This design was run with a modified .lib file in place of the original IHP SG13G2 PDK's. Gate delays, capacitances and power were changed (see the excerpt below), so these are not the results of the original IHP SG13G2. The PDK's .lef, .gds and wire RC files are unchanged.

`src/rtl/alu_pkg.sv`:
```
// alu_pkg: opcode encoding and opcode width shared by the ALU pipeline and its core.
package alu_pkg;
   localparam int OP_W = 3;
   typedef enum logic [OP_W-1:0] {
      OP_AND   = 3'b000,
      OP_OR    = 3'b001,
      OP_XOR   = 3'b010,
      OP_NOR   = 3'b011,
      OP_XNOR  = 3'b100,
      OP_ADD   = 3'b101,
      OP_SUB   = 3'b110,
      OP_PASSA = 3'b111
   } alu_op_t;
endpackage

```
`src/rtl/alu_logic_core.sv`:
```
// alu_logic_core: combinational opcode-selected ALU datapath with status flags.
// Ports: a, b operands; op opcode; y result; zero (y == 0); carry (ADD carry-out /
// SUB no-borrow); ovf signed overflow; illegal (opcode not built).
// Macro ALU_ARITH_EN: when defined ADD/SUB are implemented, otherwise they are
// reported illegal with y = 0 and no adder is built.
module alu_logic_core
   import alu_pkg::*;
#(
   parameter int WIDTH = 32
) (
   input  logic [WIDTH-1:0] a,
   input  logic [WIDTH-1:0] b,
   input  alu_op_t          op,
   output logic [WIDTH-1:0] y,
   output logic             zero,
   output logic             carry,
   output logic             ovf,
   output logic             illegal
);
   logic w_arith;
   assign w_arith = (op == OP_ADD) || (op == OP_SUB);
`ifdef ALU_ARITH_EN
   logic [WIDTH-1:0] w_bx;
   logic [WIDTH:0]   w_sum;
   // SUB is a + ~b + 1, so one adder serves both; the +1 is the carry-in
   assign w_bx    = (op == OP_SUB) ? ~b : b;
   assign w_sum   = {1'b0, a} + {1'b0, w_bx} + {{WIDTH{1'b0}}, op == OP_SUB};
   assign carry   = w_arith && w_sum[WIDTH];
   // Overflow: both adder inputs share a sign that the result does not
   assign ovf     = w_arith && (a[WIDTH-1] == w_bx[WIDTH-1]) && (w_sum[WIDTH-1] != a[WIDTH-1]);
   assign illegal = 1'b0;
`else
   assign carry   = 1'b0;
   assign ovf     = 1'b0;
   assign illegal = w_arith;
`endif
   always_comb begin
      y = '0;
      case (op)
         OP_AND:   y = a & b;
         OP_OR:    y = a | b;
         OP_XOR:   y = a ^ b;
         OP_NOR:   y = ~(a | b);
         OP_XNOR:  y = ~(a ^ b);
         OP_PASSA: y = a;
`ifdef ALU_ARITH_EN
         OP_ADD, OP_SUB: y = w_sum[WIDTH-1:0];
`endif
         default:  y = '0;
      endcase
   end
   assign zero = (y == '0);
endmodule

```
`src/rtl/alu_logic_pipe.sv`:
```
// alu_logic_pipe: two-stage valid/ready pipelined ALU (S1 operand register, S2 result register).
// Ports: clk, rst (async, active-high); in_valid/in_ready with a, b, op input handshake;
// out_valid/out_ready with y, zero, carry, ovf, illegal registered outputs.
// Macro ALU_ARITH_EN (in alu_logic_core) enables ADD/SUB; pipeline timing is unchanged either way.
module alu_logic_pipe
   import alu_pkg::*;
#(
   parameter int WIDTH = 32
) (
   input  logic             clk,
   input  logic             rst,
   input  logic             in_valid,
   output logic             in_ready,
   input  logic [WIDTH-1:0] a,
   input  logic [WIDTH-1:0] b,
   input  logic [OP_W-1:0]  op,
   output logic             out_valid,
   input  logic             out_ready,
   output logic [WIDTH-1:0] y,
   output logic             zero,
   output logic             carry,
   output logic             ovf,
   output logic             illegal
);
   logic             r_s1_valid, r_s2_valid;
   logic [WIDTH-1:0] r_a, r_b, r_y;
   alu_op_t          r_op;
   logic             r_zero, r_carry, r_ovf, r_illegal;
   logic [WIDTH-1:0] w_y;
   logic             w_zero, w_carry, w_ovf, w_illegal, w_adv2, w_in_xfer;
   // S1 moves on whenever S2 is empty or draining this cycle; out_ready reaches in_ready combinationally
   assign w_adv2    = r_s1_valid && (!r_s2_valid || out_ready);
   assign in_ready  = !r_s1_valid || w_adv2;
   assign w_in_xfer = in_valid && in_ready;
   alu_logic_core #(.WIDTH(WIDTH)) u_core (
      .a       (r_a),
      .b       (r_b),
      .op      (r_op),
      .y       (w_y),
      .zero    (w_zero),
      .carry   (w_carry),
      .ovf     (w_ovf),
      .illegal (w_illegal)
   );
   always_ff @(posedge clk or posedge rst) begin
      if (rst) begin
         r_s1_valid <= 1'b0;
         r_a        <= '0;
         r_b        <= '0;
         r_op       <= OP_AND;
      end else if (w_in_xfer) begin
         r_s1_valid <= 1'b1;
         r_a        <= a;
         r_b        <= b;
         r_op       <= alu_op_t'(op);
      end else if (w_adv2) begin
         r_s1_valid <= 1'b0;
      end
   end
   // Result registers only change on advance, so they hold while stalled
   always_ff @(posedge clk or posedge rst) begin
      if (rst) begin
         r_s2_valid <= 1'b0;
         r_y        <= '0;
         r_zero     <= 1'b0;
         r_carry    <= 1'b0;
         r_ovf      <= 1'b0;
         r_illegal  <= 1'b0;
      end else if (w_adv2) begin
         r_s2_valid <= 1'b1;
         r_y        <= w_y;
         r_zero     <= w_zero;
         r_carry    <= w_carry;
         r_ovf      <= w_ovf;
         r_illegal  <= w_illegal;
      end else if (out_ready) begin
         r_s2_valid <= 1'b0;
      end
   end
   assign out_valid = r_s2_valid;
   assign y         = r_y;
   assign zero      = r_zero;
   assign carry     = r_carry;
   assign ovf       = r_ovf;
   assign illegal   = r_illegal;
endmodule

```
`config.mk`:
```
export PLATFORM = ihp-sg13g2
export DESIGN_NAME = alu_logic_pipe
export DESIGN_NICKNAME = d
export VERILOG_FILES = /design/src/rtl/alu_pkg.sv /design/src/rtl/alu_logic_core.sv /design/src/rtl/alu_logic_pipe.sv
export SDC_FILE = /design/constraint.sdc
export NUM_CORES = 1
export LEC_CHECK = 0
export ABC_AREA = 1
export BUFFER_PORTS_ARGS = -buffer_cell sg13g2_buf_4
export CAP_MARGIN = 20
export CORE_ASPECT_RATIO = 0.9
export CORE_MARGIN = 25
export CORE_UTILIZATION = 57
export DETAILED_ROUTE_END_ITERATION = 6
export HOLD_SLACK_MARGIN = 0.08
export LIB_FILES = /design/modified/sg13g2_stdcell_typ_1p20V_25C.lib
export PLACE_DENSITY = 0.82
export SLEW_MARGIN = 20
export SYNTH_ARGS = -nofsm -noshare
export SYNTH_HDL_FRONTEND = slang
export SYNTH_SLANG_ARGS = --single-unit
```
`constraint.sdc`:
```
create_clock -name clk -period 3.7 [get_ports clk]
set_clock_uncertainty 0.2 [all_clocks]
set_input_delay 0.185 -clock clk [delete_from_list [all_inputs] [get_ports clk]]
set_output_delay 0.185 -clock clk [all_outputs]
set_load 0.02 [all_outputs]
```
`ihp-sg13g2_excerpts/config.mk`:
```
# Excerpt of ihp-sg13g2/config.mk
# The design's config.mk overrides what is set with ?=.
export DONT_USE_CELLS += \
sg13g2_lgcp_1 \
sg13g2_sighold \
sg13g2_slgcp_1 \
sg13g2_dfrbp_2
export CORE_MARGIN ?= 17.5
export PLACE_DENSITY ?= 0.65
export MIN_ROUTING_LAYER    ?= Metal2
export MAX_ROUTING_LAYER    ?= Metal5
```
`ihp-sg13g2_excerpts/tech.lef`:
```
# Excerpt of ihp-sg13g2/lef/sg13g2_tech.lef
LAYER Metal1
  TYPE ROUTING ;
  DIRECTION HORIZONTAL ;
  PITCH 0.42 ;
  WIDTH 0.16 ;
END Metal1
LAYER Metal2
  TYPE ROUTING ;
  DIRECTION VERTICAL ;
  PITCH 0.48 ;
  WIDTH 0.20 ;
END Metal2
LAYER Metal3
  TYPE ROUTING ;
  DIRECTION HORIZONTAL ;
  PITCH 0.42 ;
  WIDTH 0.20 ;
END Metal3
LAYER Metal4
  TYPE ROUTING ;
  DIRECTION VERTICAL ;
  PITCH 0.48 ;
  WIDTH 0.20 ;
END Metal4
LAYER Metal5
  TYPE ROUTING ;
  DIRECTION HORIZONTAL ;
  PITCH 0.42 ;
  WIDTH 0.20 ;
END Metal5
# Excerpt of ihp-sg13g2/lef/sg13g2_stdcell.lef
SITE CoreSite
  CLASS CORE ;
  SIZE 0.48 BY 3.78 ;
END CoreSite
```
`ihp-sg13g2_excerpts/setRC.tcl`:
```
# Excerpt of ihp-sg13g2/setRC.tcl
# kohm/um and pF/um, for estimates until the routed wires are extracted.
set_layer_rc -layer Metal2 -resistance 2.53519E-03 -capacitance 1.69121E-04
set_layer_rc -layer Metal3 -resistance 1.54329E-03 -capacitance 1.82832E-04
set_layer_rc -layer Metal4 -resistance 6.31424E-04 -capacitance 1.66454E-04
set_layer_rc -layer Metal5 -resistance 6.84051E-04 -capacitance 8.57431E-05
set_wire_rc -signal -resistance 2.07259E-03 -capacitance 1.73072E-04
set_wire_rc -clock -resistance 2.48603E-03 -capacitance 1.44812E-04
```
`ihp-sg13g2_excerpts/modified/cells.lib`:
```
/* modified .lib (not the original values) */
/* Excerpt of the modified library that the flow read. It holds, for a selection of cell families,
   the type with the most instances after synthesis (run 1). It also covers part of the worst setup
   path after layout (run 1). Delay tables are given for some arcs of that path, cut to the rows and
   columns near its slews and loads. Further tables are examples, with their first few index points
   only. Other cells, attributes and tables are omitted. */
/* /design/modified/sg13g2_stdcell_typ_1p20V_25C.lib (modified) */
library (sg13g2_stdcell_typ_1p20V_25C) {
  delay_model : table_lookup;
  capacitive_load_unit (1,pf);
  leakage_power_unit : "1pW";
  time_unit : "1ns";
  voltage_unit : "1V";
  input_threshold_pct_fall : 50;
  input_threshold_pct_rise : 50;
  nom_voltage : 1.2;
  output_threshold_pct_fall : 50;
  output_threshold_pct_rise : 50;
  slew_lower_threshold_pct_fall : 20;
  slew_lower_threshold_pct_rise : 20;
  slew_upper_threshold_pct_fall : 80;
  slew_upper_threshold_pct_rise : 80;
  power_lut_template (POWER_7x7ds1) {
    variable_1 : input_transition_time;
    variable_2 : total_output_net_capacitance;
  }
  lu_table_template (TIMING_DELAY_7x7ds1) {
    variable_1 : input_net_transition;
    variable_2 : total_output_net_capacitance;
  }
  power_lut_template (passive_POWER_7x1ds1) {
    variable_1 : input_transition_time;
  }
  cell (sg13g2_a21oi_1) {
    area : 9.072;
    cell_leakage_power : 64.1071;
    pin (Y) {
      direction : "output";
      function : "!((A1*A2)+B1)";
      timing () {
        related_pin : "A1";
        timing_sense : negative_unate;
        timing_type : combinational;
        cell_rise (TIMING_DELAY_7x7ds1) {
          index_1 ("0.0186, 0.0966, 0.174");
          index_2 ("0.001, 0.0234");
          values ( \
            "0.0698962, 0.266267", \
            "0.108245, 0.314631", \
            "0.129238, 0.355293" \
          );
        }
      }
    }
    pin (A1) {
      direction : "input";
      capacitance : 0.00337559;
    }
    pin (A2) {
      direction : "input";
      capacitance : 0.00341543;
    }
    pin (B1) {
      direction : "input";
      capacitance : 0.00322368;
    }
  }
  cell (sg13g2_buf_1) {
    area : 7.2576;
    pin (X) {
      direction : "output";
      function : "A";
      timing () {
        related_pin : "A";
        timing_sense : positive_unate;
        timing_type : combinational;
        cell_rise (TIMING_DELAY_7x7ds1) {
          index_1 ("0.0186, 0.0966, 0.174, 0.3294");
          index_2 ("0.039, 0.0648, 0.108");
          values ( \
            "0.200203, 0.290832, 0.442221", \
            "0.243023, 0.333509, 0.48513", \
            "0.270072, 0.360712, 0.51213", \
            "0.310194, 0.400424, 0.551665" \
          );
        }
      }
    }
    pin (A) {
      direction : "input";
      capacitance : 0.00285187;
    }
  }
  cell (sg13g2_buf_2) {
    area : 9.072;
    cell_leakage_power : 83.5107;
    pin (X) {
      direction : "output";
      function : "A";
    }
    pin (A) {
      direction : "input";
      capacitance : 0.00330027;
    }
  }
  cell (sg13g2_dfrbpq_1) {
    area : 48.9888;
    cell_leakage_power : 347.151;
    pin (Q) {
      direction : "output";
      function : "IQ";
      timing () {
        related_pin : "CLK";
        timing_sense : non_unate;
        timing_type : rising_edge;
        cell_fall (TIMING_DELAY_7x7ds1) {
          index_1 ("0.0186, 0.0966, 0.174");
          index_2 ("0.0234, 0.039, 0.0648");
          values ( \
            "0.236303, 0.275416, 0.339971", \
            "0.278944, 0.318211, 0.382732", \
            "0.307481, 0.346705, 0.411206" \
          );
        }
      }
    }
    pin (CLK) {
      direction : "input";
      capacitance : 0.00340671;
      internal_power () {
        rise_power (passive_POWER_7x1ds1) {
          index_1 ("0.0186, 0.0966, 0.174");
          values ( \
            "0.00950025, 0.00916803, 0.00919073" \
          );
        }
      }
    }
    pin (D) {
      direction : "input";
      capacitance : 0.00174613;
    }
    pin (RESET_B) {
      direction : "input";
      capacitance : 0.00625659;
    }
    ff (IQ,IQN) {
      clear : "RESET_B'";
      clocked_on : "CLK";
      next_state : "D";
    }
  }
  cell (sg13g2_inv_1) {
    area : 5.4432;
    cell_leakage_power : 36.5419;
    pin (Y) {
      direction : "output";
      function : "!(A)";
    }
    pin (A) {
      direction : "input";
      capacitance : 0.00260938;
    }
  }
  cell (sg13g2_inv_4) {
    area : 10.8864;
    pin (Y) {
      direction : "output";
      function : "!(A)";
      timing () {
        related_pin : "A";
        timing_sense : negative_unate;
        timing_type : combinational;
        cell_fall (TIMING_DELAY_7x7ds1) {
          index_1 ("0.0186, 0.0966, 0.174");
          index_2 ("0.001, 0.0936");
          values ( \
            "0.016102, 0.0713932", \
            "0.0316605, 0.1165", \
            "0.0395346, 0.150111" \
          );
        }
      }
    }
    pin (A) {
      direction : "input";
      capacitance : 0.0102112;
    }
  }
  cell (sg13g2_mux2_1) {
    area : 18.144;
    cell_leakage_power : 135.486;
    pin (X) {
      direction : "output";
      function : "(!S*A0)+(S*A1)";
      timing () {
        related_pin : "A0";
        timing_sense : positive_unate;
        timing_type : combinational;
        cell_rise (TIMING_DELAY_7x7ds1) {
          index_1 ("0.0186, 0.0966, 0.174");
          index_2 ("0.001, 0.0234, 0.039");
          values ( \
            "0.0948702, 0.179673, 0.232977", \
            "0.137516, 0.222718, 0.276138", \
            "0.166536, 0.252811, 0.306403" \
          );
        }
      }
      internal_power () {
        related_pin : "S";
        rise_power (POWER_7x7ds1) {
          index_1 ("0.0186, 0.0966, 0.174");
          index_2 ("0.001, 0.0234, 0.039");
          values ( \
            "0.00753372, 0.00784962, 0.00787244", \
            "0.00745791, 0.00775779, 0.00780626", \
            "0.00743201, 0.00767313, 0.00772425" \
          );
        }
      }
    }
    pin (A0) {
      direction : "input";
      capacitance : 0.00367033;
    }
    pin (A1) {
      direction : "input";
      capacitance : 0.00380769;
    }
    pin (S) {
      direction : "input";
      capacitance : 0.00666641;
    }
  }
  cell (sg13g2_nand2_1) {
    area : 7.2576;
    cell_leakage_power : 50.3723;
    pin (Y) {
      direction : "output";
      function : "!(A*B)";
      internal_power () {
        related_pin : "B";
        rise_power (POWER_7x7ds1) {
          index_1 ("0.0186, 0.0966");
          index_2 ("0.001, 0.0234, 0.039");
          values ( \
            "0.00205242, 0.00220766, 0.00218169", \
            "0.00189191, 0.00206443, 0.00206989" \
          );
        }
      }
    }
    pin (A) {
      direction : "input";
      capacitance : 0.00271277;
    }
    pin (B) {
      direction : "input";
      capacitance : 0.00279943;
    }
  }
  cell (sg13g2_nand2_2) {
    area : 10.8864;
    pin (Y) {
      direction : "output";
      function : "!(A*B)";
      timing () {
        related_pin : "A";
        timing_sense : negative_unate;
        timing_type : combinational;
        cell_fall (TIMING_DELAY_7x7ds1) {
          index_1 ("0.0966, 0.174");
          index_2 ("0.001, 0.0468");
          values ( \
            "0.0496375, 0.173283", \
            "0.0616686, 0.20996" \
          );
        }
      }
    }
    pin (A) {
      direction : "input";
      capacitance : 0.00525612;
    }
    pin (B) {
      direction : "input";
      capacitance : 0.00537034;
    }
  }
  cell (sg13g2_o21ai_1) {
    area : 9.072;
    cell_leakage_power : 75.984;
    pin (Y) {
      direction : "output";
      function : "!((A1+A2)*B1)";
      timing () {
        related_pin : "A1";
        timing_sense : negative_unate;
        timing_type : combinational;
        cell_rise (TIMING_DELAY_7x7ds1) {
          index_1 ("0.0186, 0.0966");
          index_2 ("0.001, 0.0234");
          values ( \
            "0.0935781, 0.313078", \
            "0.133488, 0.358445" \
          );
        }
      }
    }
    pin (A1) {
      direction : "input";
      capacitance : 0.00411329;
    }
    pin (A2) {
      direction : "input";
      capacitance : 0.00407553;
    }
    pin (B1) {
      direction : "input";
      capacitance : 0.00391575;
    }
  }
  cell (sg13g2_or2_1) {
    area : 9.072;
    cell_leakage_power : 49.4048;
    pin (X) {
      direction : "output";
      function : "(A+B)";
      timing () {
        related_pin : "A";
        timing_sense : positive_unate;
        timing_type : combinational;
        cell_rise (TIMING_DELAY_7x7ds1) {
          index_1 ("0.0186, 0.0966");
          index_2 ("0.001, 0.0234");
          values ( \
            "0.069331, 0.150479", \
            "0.115042, 0.196834" \
          );
        }
      }
    }
    pin (A) {
      direction : "input";
      capacitance : 0.00308594;
    }
    pin (B) {
      direction : "input";
      capacitance : 0.0028714;
    }
  }
  cell (sg13g2_tielo) {
    area : 7.2576;
    cell_leakage_power : 37.0227;
    pin (L_LO) {
      direction : "output";
      function : "0";
    }
  }
  cell (sg13g2_xnor2_1) {
    area : 14.5152;
    cell_leakage_power : 89.5928;
    pin (Y) {
      direction : "output";
      function : "!(A^B)";
      timing () {
        related_pin : "A";
        timing_sense : non_unate;
        timing_type : combinational;
        cell_rise (TIMING_DELAY_7x7ds1) {
          index_1 ("0.0186, 0.0966");
          index_2 ("0.001, 0.0234, 0.039");
          values ( \
            "0.0652753, 0.223698, 0.331616", \
            "0.0983254, 0.2623, 0.370655" \
          );
        }
      }
    }
    pin (A) {
      direction : "input";
      capacitance : 0.00624019;
    }
    pin (B) {
      direction : "input";
      capacitance : 0.00564802;
    }
  }
}
```
Results with the modified .lib:
* Word level (Yosys, flattened, before mapping) *
Cells that the tools add are included.

storage, ports and cells
  bits in registers = 103
  latch bits = 0
  bits in writable memories = 0
  ROM bits = 0
  input port bits = 71
  output and inout port bits = 38
  memories kept = 0

operators by class
  $add $sub $neg = 0
  multiply operators = 0
  divide/modulo/power cells = 0
  magnitude comparators = 0
  equal/unequal tests = 7
  shift operators = 0
  mux-type cells = 5
  bitwise gates (word level) = 5
  reductions and logical operators = 11

operator list
  operator                                                         count
  32-bit case mux with 6 select lines                              1
  32-bit NOT                                                       2
  32-bit AND                                                       1
  32-bit logical NOT                                               1
  32-bit bitwise OR                                                1
  32-bit bitwise XOR                                               1
  3-bit == test, second input constant                             4
  3-bit by 2-bit == test with 1-bit output, second input constant  2
  1-bit two-way mux                                                4
  2-bit nonzero test                                               2
  3-bit by 1-bit == test with 1-bit output, second input constant  1
  3-bit logical NOT                                                1
  1-bit logical OR                                                 3
  1-bit logical AND                                                2
  1-bit logical NOT                                                2

* Logic depth before layout (Yosys ltp) *
Gate-level depths: netlist (run 1).

  depth in word-level cells = 6
  gate-level depth with buffers = 19
  gate-level depth less buffers = 19

* Cells and area by module *
From an unflattened synthesis (run 1), not the netlist that was laid out.

unflattened totals
  cell total of the unflattened synthesis = 960
  area total of the unflattened synthesis = 11,951.5 um2

modules (own cells, without submodules)
  module          times used  cells each  area each (um2)  sequential area each (um2)
  alu_logic_pipe  1           452         7,872.7          5,143.8
  alu_logic_core  1           508         4,078.8          0.0

* Worst setup path after synthesis (run 1) *
OpenSTA, ideal clock, no wires.

  kind = reg-to-reg
  start = register r_s2_valid, in the netlist out_valid
  end = register r_b[13]
  setup time = 0.141 ns
  arrival time = 1.372 ns
  data required time = 3.359 ns
  setup slack = 1.986 ns
  cell stages (with the launch flop) = 7
  clock period less this slack = 1.714 ns
  cells stage by stage = dfrbpq_1 > nand3b_1 > nand2_1 > buf_2 > buf_4 > buf_2 > mux2_1

on the way
  cells in the longest elaborated chain, start to end = 5

ends and longest elaborated chain
  element                   RTL line              text
  start: declaration        alu_logic_pipe.sv:25  logic r_s1_valid, r_s2_valid;
  start signal: assignment  alu_logic_pipe.sv:63  r_s2_valid <= 1'b0;
  start signal: assignment  alu_logic_pipe.sv:70  r_s2_valid <= 1'b1;
  start signal: assignment  alu_logic_pipe.sv:77  r_s2_valid <= 1'b0;
  1-bit logical NOT         alu_logic_pipe.sv:32  assign w_adv2 = r_s1_valid && (!r_s2_valid || out_ready);
  1-bit logical OR          alu_logic_pipe.sv:32
  1-bit logical AND         alu_logic_pipe.sv:32
  1-bit logical OR          alu_logic_pipe.sv:33  assign in_ready = !r_s1_valid || w_adv2;
  net in_ready              alu_logic_pipe.sv:13  output logic in_ready,
  1-bit logical AND         alu_logic_pipe.sv:34  assign w_in_xfer = in_valid && in_ready;
  end signal: assignment    alu_logic_pipe.sv:49  r_b <= '0;
  end signal: assignment    alu_logic_pipe.sv:54  r_b <= b;
  end: declaration          alu_logic_pipe.sv:26  logic [WIDTH-1:0] r_a, r_b, r_y;

The timed path passes the listed nets, and every way through them passes these cells.
A chain may end at the register's enable or synchronous reset.

* Worst setup path after layout (run 1) *
  start = register r_op[1]
  end = register r_zero, in the netlist zero

on the way
  cells in the longest elaborated chain, start to end = 3

ends and longest elaborated chain
  element                                RTL line              text
  start: declaration                     alu_logic_pipe.sv:27  alu_op_t r_op;
  start signal: assignment               alu_logic_pipe.sv:55  r_op <= alu_op_t'(op);
  3-bit == test (tied with other cells)  alu_logic_core.sv:39  case (op)
  32-bit case mux with 6 select lines *  alu_logic_core.sv:39
  32-bit logical NOT *                   alu_logic_core.sv:52  assign zero = (y == '0);
  end signal: assignment                 alu_logic_pipe.sv:72  r_zero <= w_zero;
  end: declaration                       alu_logic_pipe.sv:28  logic r_zero, r_carry, r_ovf, r_illegal;

Mark *: on every way between the ends. The rest lies on a longest branch, timed or not.

* The excerpt's cells in the synthesized netlist (run 1) *
cells by type
  cell type        count  area (um2)
  nand2_1          214    1,553.1
  dfrbpq_1         103    5,045.8
  inv_1            80     435.5
  mux2_1           67     1,215.6
  o21ai_1          36     326.6
  nand2_2          16     174.2
  buf_2            15     136.1
  buf_1            13     94.3
  inv_4            4      43.5
  xnor2_1          2      29.0
  a21oi_1          1      9.1
  or2_1            1      9.1
  tielo            1      7.3
  other types (9)  161    1,734.6
  all cells        714    10,813.8

* Cell delays on the worst setup path of the routed design (run 1) *
With extracted wires. A load is pins plus wire; the timer also models wire resistance, so a delay can differ from the table's value at that load.

start of the path
  kind = reg-to-reg
  clock arrival at the launching flip-flop = 0.4239 ns

arc by arc
  cell type  timing arc  transitions   input wire delay (ns)  input slew (ns)  output load (pF)  arc delay (ns)  arrival at the output (ns)
  dfrbpq_1   CLK to Q    rise to fall  0.0000                 0.0440           0.0414            0.2949          0.7188
  nand2_2    B to Y      fall to rise  0.0005                 0.1487           0.0156            0.0907          0.8100
  inv_4      A to Y      rise to fall  0.0001                 0.0665           0.0361            0.0533          0.8634
  nand2_2    A to Y      fall to rise  0.0001                 0.0408           0.0360            0.0828          0.9464
  nand2_2    A to Y      rise to fall  0.0005                 0.1099           0.0322            0.1383          1.0851
  inv_4      A to Y      fall to rise  0.0003                 0.1206           0.0344            0.0695          1.1549
  buf_1      A to X      rise to rise  0.0010                 0.0575           0.0465            0.2472          1.4031
  buf_1      A to X      rise to rise  0.0010                 0.2446           0.0450            0.3085          1.7126
  nand2b_1   B to Y      rise to fall  0.0014                 0.2380           0.0032            0.0984          1.8125
  nand2_1    B to Y      fall to rise  0.0000                 0.0587           0.0050            0.0539          1.8664
  nand2_1    A to Y      rise to fall  0.0000                 0.0413           0.0075            0.0670          1.9335
  nand2_1    A to Y      fall to rise  0.0001                 0.0773           0.0113            0.0769          2.0105
  nand2_1    B to Y      rise to fall  0.0001                 0.0650           0.0094            0.0890          2.0996
  inv_1      A to Y      fall to rise  0.0002                 0.0684           0.0040            0.0430          2.1429
  nand2_1    B to Y      rise to fall  0.0000                 0.0333           0.0030            0.0492          2.1921
  inv_1      A to Y      fall to rise  0.0000                 0.0310           0.0136            0.0612          2.2533
  nand3_1    A to Y      rise to fall  0.0003                 0.0626           0.0034            0.0748          2.3284
  inv_1      A to Y      fall to rise  0.0000                 0.0599           0.0031            0.0376          2.3660
  nand3_1    C to Y      rise to fall  0.0000                 0.0285           0.0040            0.0800          2.4461
  nand2_1    A to Y      fall to rise  0.0000                 0.0579           0.0021            0.0378          2.4839

at the end point
  arrival time = 2.4839 ns
  data required time = 3.8175 ns
  setup slack = 1.3336 ns

Results with the modified .lib:
==> results.sh, run 1 <==
export IMPL_ys_warn_count=1
export IMPL_fmax_ghz=0.423
export IMPL_relSlewSlack_pct=81.9
export IMPL_dp_hpwl_um=18500
export IMPL_leakagePower_nw=246
export IMPL_dr_pass1_iters=5
export IMPL_syn_area_um2=10800
export IMPL_ios=109
export IMPL_period_share_pct=64.0
export IMPL_nWellTaps=0
export IMPL_grt_overflow=0
export IMPL_row_count=34
export IMPL_die_h_um=181
export IMPL_via_count=5563
export IMPL_numCtsBuffers=17
export IMPL_layout_drive_gt1_share_pct=17.1
export IMPL_rsz0062_at_grt="no"
export IMPL_numClockSinks=103
export IMPL_drv_fanout=1
export IMPL_cts_resized=0
export IMPL_synth_cells=714
export IMPL_fin_util_pct=77.2
export IMPL_report_final_slew_viol_count=0
export IMPL_violations="max-fanout violations"
export IMPL_cts_tree="built"
export IMPL_avgViaCountPerCell=5.91
export IMPL_setup_tns_ns=0
export IMPL_gp_congestion=0.524
export IMPL_fillers=694
export IMPL_ys_flop_type="dfrbpq_1"
export IMPL_core_area_um2=18600
export IMPL_synth_most_common_cell="nand2_1"
export IMPL_min_path_type="flop to flop"
export IMPL_path_class="flop to flop"
export IMPL_cts_setup_buffers=0
export IMPL_worst_pin_slew_ns=0.453
export IMPL_antenna_found_initial=0
export IMPL_peakVddDrop_uv=6490
export IMPL_min_period_ns=2.37
export IMPL_synth_top_area_share_pct=46.7
export IMPL_p_per_area_nw_per_um2=269
export IMPL_status="complete, but fails checks"
export IMPL_nets=1005
export IMPL_die_x_um=195
export IMPL_path_clk_slew_ns=0.05
export IMPL_track_usage_pct=9.81
export IMPL_synth_area_leader_cell="dfrbpq_1"
export IMPL_synthTopCellsByCount="nand2_1 (214), dfrbpq_1 (103), inv_1 (80)"
export IMPL_cts_root_buf="buf_8"
export IMPL_syn_area_per_cell_um2=15.1
export IMPL_grt_max_degree=17
export IMPL_n_antenna_cell=0
export IMPL_wl_per_cell_um=27.6
export IMPL_hold_viol=0
export IMPL_antenna_left=0
export IMPL_multi_input_area_um2=4810
export IMPL_htree_levels=4
export IMPL_cp_required_ns=3.82
export IMPL_maxCapViolCount=0
export IMPL_setup_viol=0
export IMPL_drt_iter0_drc=360
export IMPL_start_util_pct=58.2
export IMPL_worstSkewPairLatency_ns=0.44
export IMPL_clockBufferDepth=2
export IMPL_holdBufCountCts=72
export IMPL_grt_pass1_vias=5656
export IMPL_start_kind="flop"
export IMPL_io_buffers=106
export IMPL_ys_seq_area_share_pct=46.7
export IMPL_seqCellArea_um2=5050
export IMPL_drc=0
export IMPL_crit_fanout=8
export IMPL_cp_end_kind="flop"
export IMPL_synth_cell_type_count=22
export IMPL_die_area_um2=35300
export IMPL_area_growth_pct=32.5
export IMPL_grt_pass1_wl_um=40400
export IMPL_synth_area_leaders="dfrbpq_1 (47%), nand2_1 (14%), mux2_1 (11%)"
export IMPL_arrival_ns=2.48
export IMPL_finalPower_mw=3.85
export IMPL_wirelength_um=26000
export IMPL_ys_seq_elements=103
==> kinds of logic after synthesis <==
logic type / share of synthesized area (%)
and+or+nand+nor: 29.8
buffers and inverters: 8.83
DFF: 46.7
muxes: 11.2
AOI/OAI and AO/OA: 3.10
xor gates and xnor gates: 0.268
other: 0.0671
==> cells in the final DEF (no fill, tap or decap), types with 2 or more instances in the layout <==
cell type and instances:
buf_1 57, buf_16 16, buf_2 11, buf_4 106, dfrbpq_1 103, dlygate4sd3_1 72, inv_1 80, inv_4 4
mux2_1 67, nand2_1 214, nand2_2 16, nand2b_1 73, nand2b_2 6, nand3_1 45, nand3b_1 21, nand4_1 6
o21ai_1 36, tielo 2, xnor2_1 2
==> power breakdown <==
| group | internal [mW] | switching (mW) | total (mW) |
|---|---|---|---|
| sequential | 1.58 | 0.146 | 1.73 |
| combinational | 0.492 | 0.619 | 1.11 |
| clock | 0.609 | 0.404 | 1.01 |
==> worst max-delay path: stages (launching register included) <==
cell      delay (ns)
dfrbpq_1        0.29
nand2_2         0.09
inv_4           0.05
nand2_2         0.08
nand2_2         0.14
inv_4           0.07
buf_1           0.25
buf_1           0.31
nand2b_1        0.10
nand2_1         0.05
nand2_1         0.07
nand2_1         0.08
nand2_1         0.09
inv_1           0.04
nand2_1         0.05
inv_1           0.06
nand3_1         0.07
inv_1           0.04
nand3_1         0.08
nand2_1         0.04
==> metrics by stage <==
stage                     hold WS (ns)  cells  setup slack, ns  instance area, um^2
after floorplan                 0.0954    715            0.886                10800
after global placement           0.134    843             1.52                12300
after detailed placement         0.139    843             1.43                12300
after CTS                        0.155    941             1.39                14300
after global routing             0.170    941             1.23                14300
final                            0.148    941             1.33                14300
==> state kept, by name, summed over array words and instances (netlist names) <==
name,flops
illegal,1
out_valid,1
r_a,32
r_b,32
r_op,3
r_s1_valid,1
y,32
zero,1
==> cell type report <==
| class | instances | share of cell area [%] |
|---|---|---|
| clock buffer | 26 | 5.80 |
| inverter | 85 | 3.39 |
| multi-input combinational | 488 | 33.5 |
| sequential | 103 | 35.2 |
| tie | 2 | 0.101 |
| timing repair buffer | 237 | 22.0 |
==> worst paths after layout <==
| path | start | endpoint | slack [ns] | cells after the start |
|---|---|---|---|---|
| hold / removal | zero$_DFFE_PP0P_ | zero$_DFFE_PP0P_ | 0.15 | 2 |
| min in group asynchronous | rst | r_b[12]$_DFFE_PP0P_ | 0.46 | 3 |
| max in group asynchronous | rst | y[27]$_DFFE_PP0P_ | 1.75 | 6 |
| setup / recovery | r_op[1]$_DFFE_PP0P_ | zero$_DFFE_PP0P_ | 1.33 | 19 |
| setup reg to reg | r_op[1]$_DFFE_PP0P_ | zero$_DFFE_PP0P_ | 1.33 | 19 |
| hold reg to reg | zero$_DFFE_PP0P_ | zero$_DFFE_PP0P_ | 0.15 | 2 |
==> per-layer routing <==
metal	track usage, %	part of all wire, %	wire length [um]	vias to the layer above
Metal2	24.5	50	13000	2531
Metal3	15.1	44	11400	252
Metal1	-	-	-	2777
Metal5	0	0.073	19	-
Metal4	0.654	6.2	1610	3
Power figures use the tool's default switching activity.
==> inputs of run 2 (changes only) <==
--- a/config.mk
+++ b/config.mk
@@ -10,11 +10,11 @@
 export CAP_MARGIN = 20
 export CORE_ASPECT_RATIO = 0.9
 export CORE_MARGIN = 25
-export CORE_UTILIZATION = 57
+export CORE_UTILIZATION = 52
 export DETAILED_ROUTE_END_ITERATION = 6
 export HOLD_SLACK_MARGIN = 0.08
 export LIB_FILES = /design/modified/sg13g2_stdcell_typ_1p20V_25C.lib
-export PLACE_DENSITY = 0.82
+export PLACE_DENSITY = 0.79
 export SLEW_MARGIN = 20
 export SYNTH_ARGS = -nofsm -noshare
 export SYNTH_HDL_FRONTEND = slang
==> constraint.sdc (replaced) <==
create_clock -name clk -period 1.94 [get_ports clk]
set_clock_uncertainty 0.2 [all_clocks]
set_input_delay 0.097 -clock clk [delete_from_list [all_inputs] [get_ports clk]]
set_output_delay 0.097 -clock clk [all_outputs]
set_load 0.02 [all_outputs]
Results with the modified .lib:
==> run 2 against run 1 <==
Net effect:
- the flow still finishes with violations (max-fanout violations)
- clock power grew 88%
- combinational power is 110% higher
- utilization decreased by 2.3 points
- flip-flop and latch count unchanged
- clock-buffer cell count unchanged
- die area rose by 7.0%
- register-to-register slack got worse by 1.3 ns
- global-route usage shrank 1.1 points
- wire length fell by 4.5%
- critical path type unchanged
- largest cell class unchanged
==> results.sh, run 2 (synthesis results as in run 1) <==
export IMPL_grt_pass1_wl_um=37900
export IMPL_fin_util_pct=74.9
export IMPL_worst_pin_slew_ns=0.348
export IMPL_cp_required_ns=2.04
export IMPL_wl_per_cell_um=25.4
export IMPL_drc=0
export IMPL_setup_viol=0
export IMPL_row_count=35
export IMPL_ios=109
export IMPL_multi_input_area_um2=4840
export IMPL_cp_end_kind="flop"
export IMPL_antenna_left=0
export IMPL_clockBufferDepth=2
export IMPL_peakVddDrop_uv=12600
export IMPL_leakagePower_nw=279
export IMPL_cts_tree="built"
export IMPL_fmax_ghz=0.535
export IMPL_die_area_um2=37700
export IMPL_place_area_um2=12700
export IMPL_final_cell_mix="nand2_1 (204), buf_4 (113), dfrbpq_1 (100)"
export IMPL_nWellTaps=0
export IMPL_numClockSinks=103
export IMPL_die_x_um=202
export IMPL_p_per_area_nw_per_um2=498
export IMPL_period_share_pct=96.3
export IMPL_design_area_um2=15000
export IMPL_arrival_ns=1.97
export IMPL_n_antenna_cell=0
export IMPL_numCtsBuffers=17
export IMPL_core_area_um2=20000
export IMPL_area_growth_pct=38.6
export IMPL_dr_pass1_iters=4
export IMPL_drt_iter0_drc=285
export IMPL_path_clk_slew_ns=0.05
export IMPL_crit_fanout=7
export IMPL_violations="max-fanout violations"
export IMPL_grt_overflow=0
export IMPL_cts_root_buf="buf_8"
export IMPL_avgViaCountPerCell=5.62
export IMPL_fillers=800
export IMPL_hold_viol=0
export IMPL_wirelength_um=24800
export IMPL_seqCellArea_um2=5050
export IMPL_min_period_ns=1.87
export IMPL_path_class="flop to flop"
export IMPL_dp_worst_setup_slack_ns=-0.0233
export IMPL_dp_hpwl_um=19000
export IMPL_worstSkewPairLatency_ns=0.43
export IMPL_start_util_pct=54.1
export IMPL_grt_max_degree=17
export IMPL_fin_cells=978
export IMPL_status="complete, but fails checks"
export IMPL_report_final_slew_viol_count=0
export IMPL_gp_congestion=0.511
export IMPL_min_path_type="flop to flop"
export IMPL_track_usage_pct=8.73
export IMPL_layout_commonest_cell="nand2_1"
export IMPL_nets=1042
export IMPL_io_buffers=106
export IMPL_relSlewSlack_pct=86.1
export IMPL_htree_levels=4
export IMPL_maxCapViolCount=0
export IMPL_via_count=5494
export IMPL_die_h_um=187
export IMPL_layout_drive_gt1_share_pct=22.9
export IMPL_placedCellCount=865
export IMPL_drv_fanout=1
export IMPL_start_kind="flop"
export IMPL_antenna_found_initial=0
export IMPL_fin_ws_ns=0.0719
export IMPL_grt_pass1_vias=5575
## run 2: cell count changes in the layout (fill, tap and decap cells not counted), moves of 7 or more
cell,before,now
buf_2,11,36
buf_1,57,47
nand2_1,214,204
nand2_2,16,26
buf_4,106,113
buf_8,1,14
## run 2: routing by layer
layer | vias up | wire length [um] | track usage [%] | part of all wire, %
Metal4 | 4 | 1170 | 0.406 | 4.7
Metal5 | - | 45 | 0 | 0.18
Metal2 | 2469 | 12700 | 21.5 | 51
Metal3 | 172 | 10900 | 14.0 | 44
Metal1 | 2849 | - | - | -
## run 2: cell type report
| type | count | area share [%] |
|---|---|---|
| clock buffer | 26 | 5.55 |
| inverter | 85 | 3.35 |
| multi-input combinational | 488 | 32.3 |
| sequential | 103 | 33.7 |
| tie | 2 | 0.0969 |
| timing repair buffer | 274 | 25.0 |
## run 2: power breakdown
part	internal, mW	switching [mW]
logic	1.08	1.20
clock network	1.16	0.741
registers	3.02	0.259
total	5.26	2.20
## run 2: critical path: stages, from the launching register on
cell      delay [ns]
dfrbpq_2        0.25
nand2_2         0.07
inv_4           0.04
o21ai_1         0.21
buf_2           0.23
buf_8           0.14
nand2b_1        0.07
nand2_2         0.06
nand2_1         0.06
inv_1           0.04
nand3_1         0.11
inv_1           0.05
nand2_1         0.05
inv_1           0.03
nand3_1         0.08
nand2_1         0.05
## run 2: path summary, 6_finish.rpt
kind / from / endpoint / slack (ns) / cells past startpoint
worst max-delay path: r_op[0]$_DFFE_PP0P_ / zero$_DFFE_PP0P_ / 0.07 / 15
worst min-delay path: y[30]$_DFFE_PP0P_ / y[30]$_DFFE_PP0P_ / 0.15 / 2
worst max register to register: r_op[0]$_DFFE_PP0P_ / zero$_DFFE_PP0P_ / 0.07 / 15
worst min register to register: y[30]$_DFFE_PP0P_ / y[30]$_DFFE_PP0P_ / 0.15 / 2
max in group asynchronous: rst / r_b[10]$_DFFE_PP0P_ / 0.66 / 5
min in group asynchronous: rst / r_a[7]$_DFFE_PP0P_ / 0.27 / 3
## run 2: per-stage QoR
step / hold WS [ns] / setup TNS (ns) / total power [mW]
finish: 0.152 / 0 / 7.46
global route: 0.134 / -0.0633 / 7.83
CTS: 0.144 / 0 / 7.37
detailed placement: 0.124 / -0.0233 / 5.37
global placement: 0.123 / 0 / 5.31
floorplan: 0.00736 / 0 / 4.54
## run 2: repair_timing
item / in CTS / in global routing
hold buffers: 74 / 0
setup endpoints to repair: 1 / 1
hold endpoints to repair: 84 / 0
pin swaps: 0 / 9
setup buffers: 0 / 13
gates resized for setup: 3 / 44
==> inputs of run 3 (changes only) <==
--- a/config.mk
+++ b/config.mk
@@ -8,13 +8,15 @@
 export ABC_AREA = 1
 export BUFFER_PORTS_ARGS = -buffer_cell sg13g2_buf_4
 export CAP_MARGIN = 20
+export CELL_PAD_IN_SITES_DETAIL_PLACEMENT = 0
+export CELL_PAD_IN_SITES_GLOBAL_PLACEMENT = 1
 export CORE_ASPECT_RATIO = 0.9
 export CORE_MARGIN = 25
-export CORE_UTILIZATION = 52
+export CORE_UTILIZATION = 40
 export DETAILED_ROUTE_END_ITERATION = 6
 export HOLD_SLACK_MARGIN = 0.08
 export LIB_FILES = /design/modified/sg13g2_stdcell_typ_1p20V_25C.lib
-export PLACE_DENSITY = 0.79
+export PLACE_DENSITY_LB_ADDON = 0.1
 export SLEW_MARGIN = 20
 export SYNTH_ARGS = -nofsm -noshare
 export SYNTH_HDL_FRONTEND = slang
Results with the modified .lib:
==> run 3 against run 2 <==
Net effect:
- critical path depth grew 1
- die area up 22%
- critical path type unchanged
- flip-flop and latch count did not move
- the run still ends with max-fanout violations unresolved
- final area shrank 1.7%
==> results.sh, run 3 (synthesis results as in run 1) <==
export IMPL_design_area_um2=14700
export IMPL_antenna_found_initial=0
export IMPL_nWellTaps=0
export IMPL_metal3_length_um=12000
export IMPL_numClockSinks=103
export IMPL_period_share_pct=93.1
export IMPL_p_per_area_nw_per_um2=498
export IMPL_drc=0
export IMPL_drv_fanout=1
export IMPL_r2r_end="zero$_DFFE_PP0P_"
export IMPL_row_count=40
export IMPL_worst_pin_slew_ns=0.377
export IMPL_violations="max-fanout violations"
export IMPL_worstHoldStart="zero$_DFFE_PP0P_"
export IMPL_min_path_type="flop to flop"
export IMPL_cp_required_ns=2.06
export IMPL_peakVddDrop_uv=21300
export IMPL_ios=109
export IMPL_io_buffers=106
export IMPL_die_h_um=206
export IMPL_nets=1032
export IMPL_track_usage_pct=7.04
export IMPL_ff2ff_path_depth=16
export IMPL_path_clk_slew_ns=0.04
export IMPL_grt_pass1_vias=5483
export IMPL_avgViaCountPerCell=5.27
export IMPL_numCtsBuffers=17
export IMPL_relSlewSlack_pct=85.0
export IMPL_setup_tns_ns=0
export IMPL_grt_max_degree=17
export IMPL_start_util_pct=41.4
export IMPL_leakagePower_nw=510
export IMPL_die_x_um=223
export IMPL_rsz0062_at_grt="no"
export IMPL_dp_worst_setup_slack_ns=-0.0191
export IMPL_wl_per_cell_um=24.8
export IMPL_area_growth_pct=36.2
export IMPL_clockBufferDepth=2
export IMPL_r2r_setup_slack_ns=0.13
export IMPL_worstSkewPairLatency_ns=0.45
export IMPL_n_antenna_cell=0
export IMPL_layout_drive_gt1_share_pct=20.5
export IMPL_via_count=5106
export IMPL_final_cell_mix="nand2_1 (213), buf_4 (115), dfrbpq_1 (101)"
export IMPL_arrival_ns=1.93
export IMPL_dr_pass1_iters=4
export IMPL_maxCapViolCount=0
export IMPL_setup_viol=0
export IMPL_layout_commonest_cell="nand2_1"
export IMPL_crit_fanout=6
export IMPL_die_area_um2=46000
export IMPL_hold_path_depth=2
export IMPL_wirelength_um=24000
export IMPL_fin_ws_ns=0.134
export IMPL_min_period_ns=1.81
export IMPL_wl_metal4_um=367
export IMPL_antenna_left=0
export IMPL_htree_levels=4
export IMPL_report_final_slew_viol_count=0
export IMPL_cts_tree="built"
export IMPL_start_kind="flop"
export IMPL_cp_end_kind="flop"
export IMPL_placedCellCount=866
export IMPL_wl_metal2_um=11600
export IMPL_fin_cells=968
export IMPL_gp_congestion=0.527
export IMPL_r2r_start="r_op[0]$_DFFE_PP0P_"
export IMPL_fmax_ghz=0.554
export IMPL_path_class="flop to flop"
export IMPL_place_area_um2=12600
export IMPL_core_area_um2=26100
export IMPL_drt_iter0_drc=179
export IMPL_grt_pass1_wl_um=36800
export IMPL_cts_root_buf="buf_8"
export IMPL_status="complete, but fails checks"
export IMPL_hold_viol=0
export IMPL_grt_overflow=0
export IMPL_dp_hpwl_um=19200
export IMPL_fin_util_pct=56.4
export IMPL_hold_path_end="zero$_DFFE_PP0P_"
-- run 3: power breakdown --
group	total, mW	internal, mW	switching, mW
Clock	1.90	1.16	0.738
Sequential	3.28	3.02	0.255
Combinational	2.16	1.02	1.15
-- run 3: final cells by class --
type / count / area (um^2)
Fill cell: 1460 / 11400
Timing Repair Buffer: 264 / 3530
Clock buffer: 26 / 831
Tie cell: 2 / 14.5
Inverter: 85 / 490
Sequential cell: 103 / 5050
Multi-Input combinational cell: 488 / 4810
-- run 3: worst max-delay path by stage --
stage | end | slack [ns] | start | cells after the start
detailed placement | zero$_DFFE_PP0P_ | -0.02 | r_op[2]$_DFFE_PP0P_ | 15
finish | zero$_DFFE_PP0P_ | 0.13 | r_op[0]$_DFFE_PP0P_ | 16
global placement | zero$_DFFE_PP0P_ | -0.04 | r_op[2]$_DFFE_PP0P_ | 15
floorplan | r_b[13]$_DFFE_PP0P_ | 0.23 | out_valid$_DFFE_PP0P_ | 6
global route | zero$_DFFE_PP0P_ | 0.01 | r_op[2]$_DFFE_PP0P_ | 16
CTS | zero$_DFFE_PP0P_ | 0.04 | r_op[2]$_DFFE_PP0P_ | 12
-- run 3: per-layer routing --
metal   vias to the layer above  GRT usage, %  part of all wire (%)
Metal1                     2830             -                     -
Metal2                     2221          15.7                    48
Metal3                       55          12.7                    50
Metal4                        0        0.0669                   1.5
Metal5                        -             0                     0
-- run 3: stage by stage --
stage / hold WS, ns / total power, mW
after floorplan: 0.00736 / 4.54
after global placement: 0.119 / 5.38
after detailed placement: 0.131 / 5.39
after CTS: 0.0992 / 7.41
after global routing: 0.107 / 7.74
final: 0.151 / 7.34
-- run 3: worst max-delay path, stage by stage, from the launching register on --
cell and delay, ns:
dfrbpq_1 0.26, inv_4 0.04, nand2_2 0.06, nand2_2 0.07, o21ai_1 0.11, buf_4 0.22, buf_1 0.16, nand2b_1 0.08
nand2_1 0.06, nand2_1 0.06, inv_1 0.03, nand2_1 0.05, inv_1 0.03, nand3_1 0.08, inv_1 0.04, nand3_1 0.08
nand2_1 0.04
-- run 3: repair_timing --
item	4_1_cts	5_1_grt
setup endpoints to repair	1	2
hold buffers	74	1
resized for setup	3	13
setup buffers	0	1
hold endpoints to repair	97	1
pin swaps	0	0
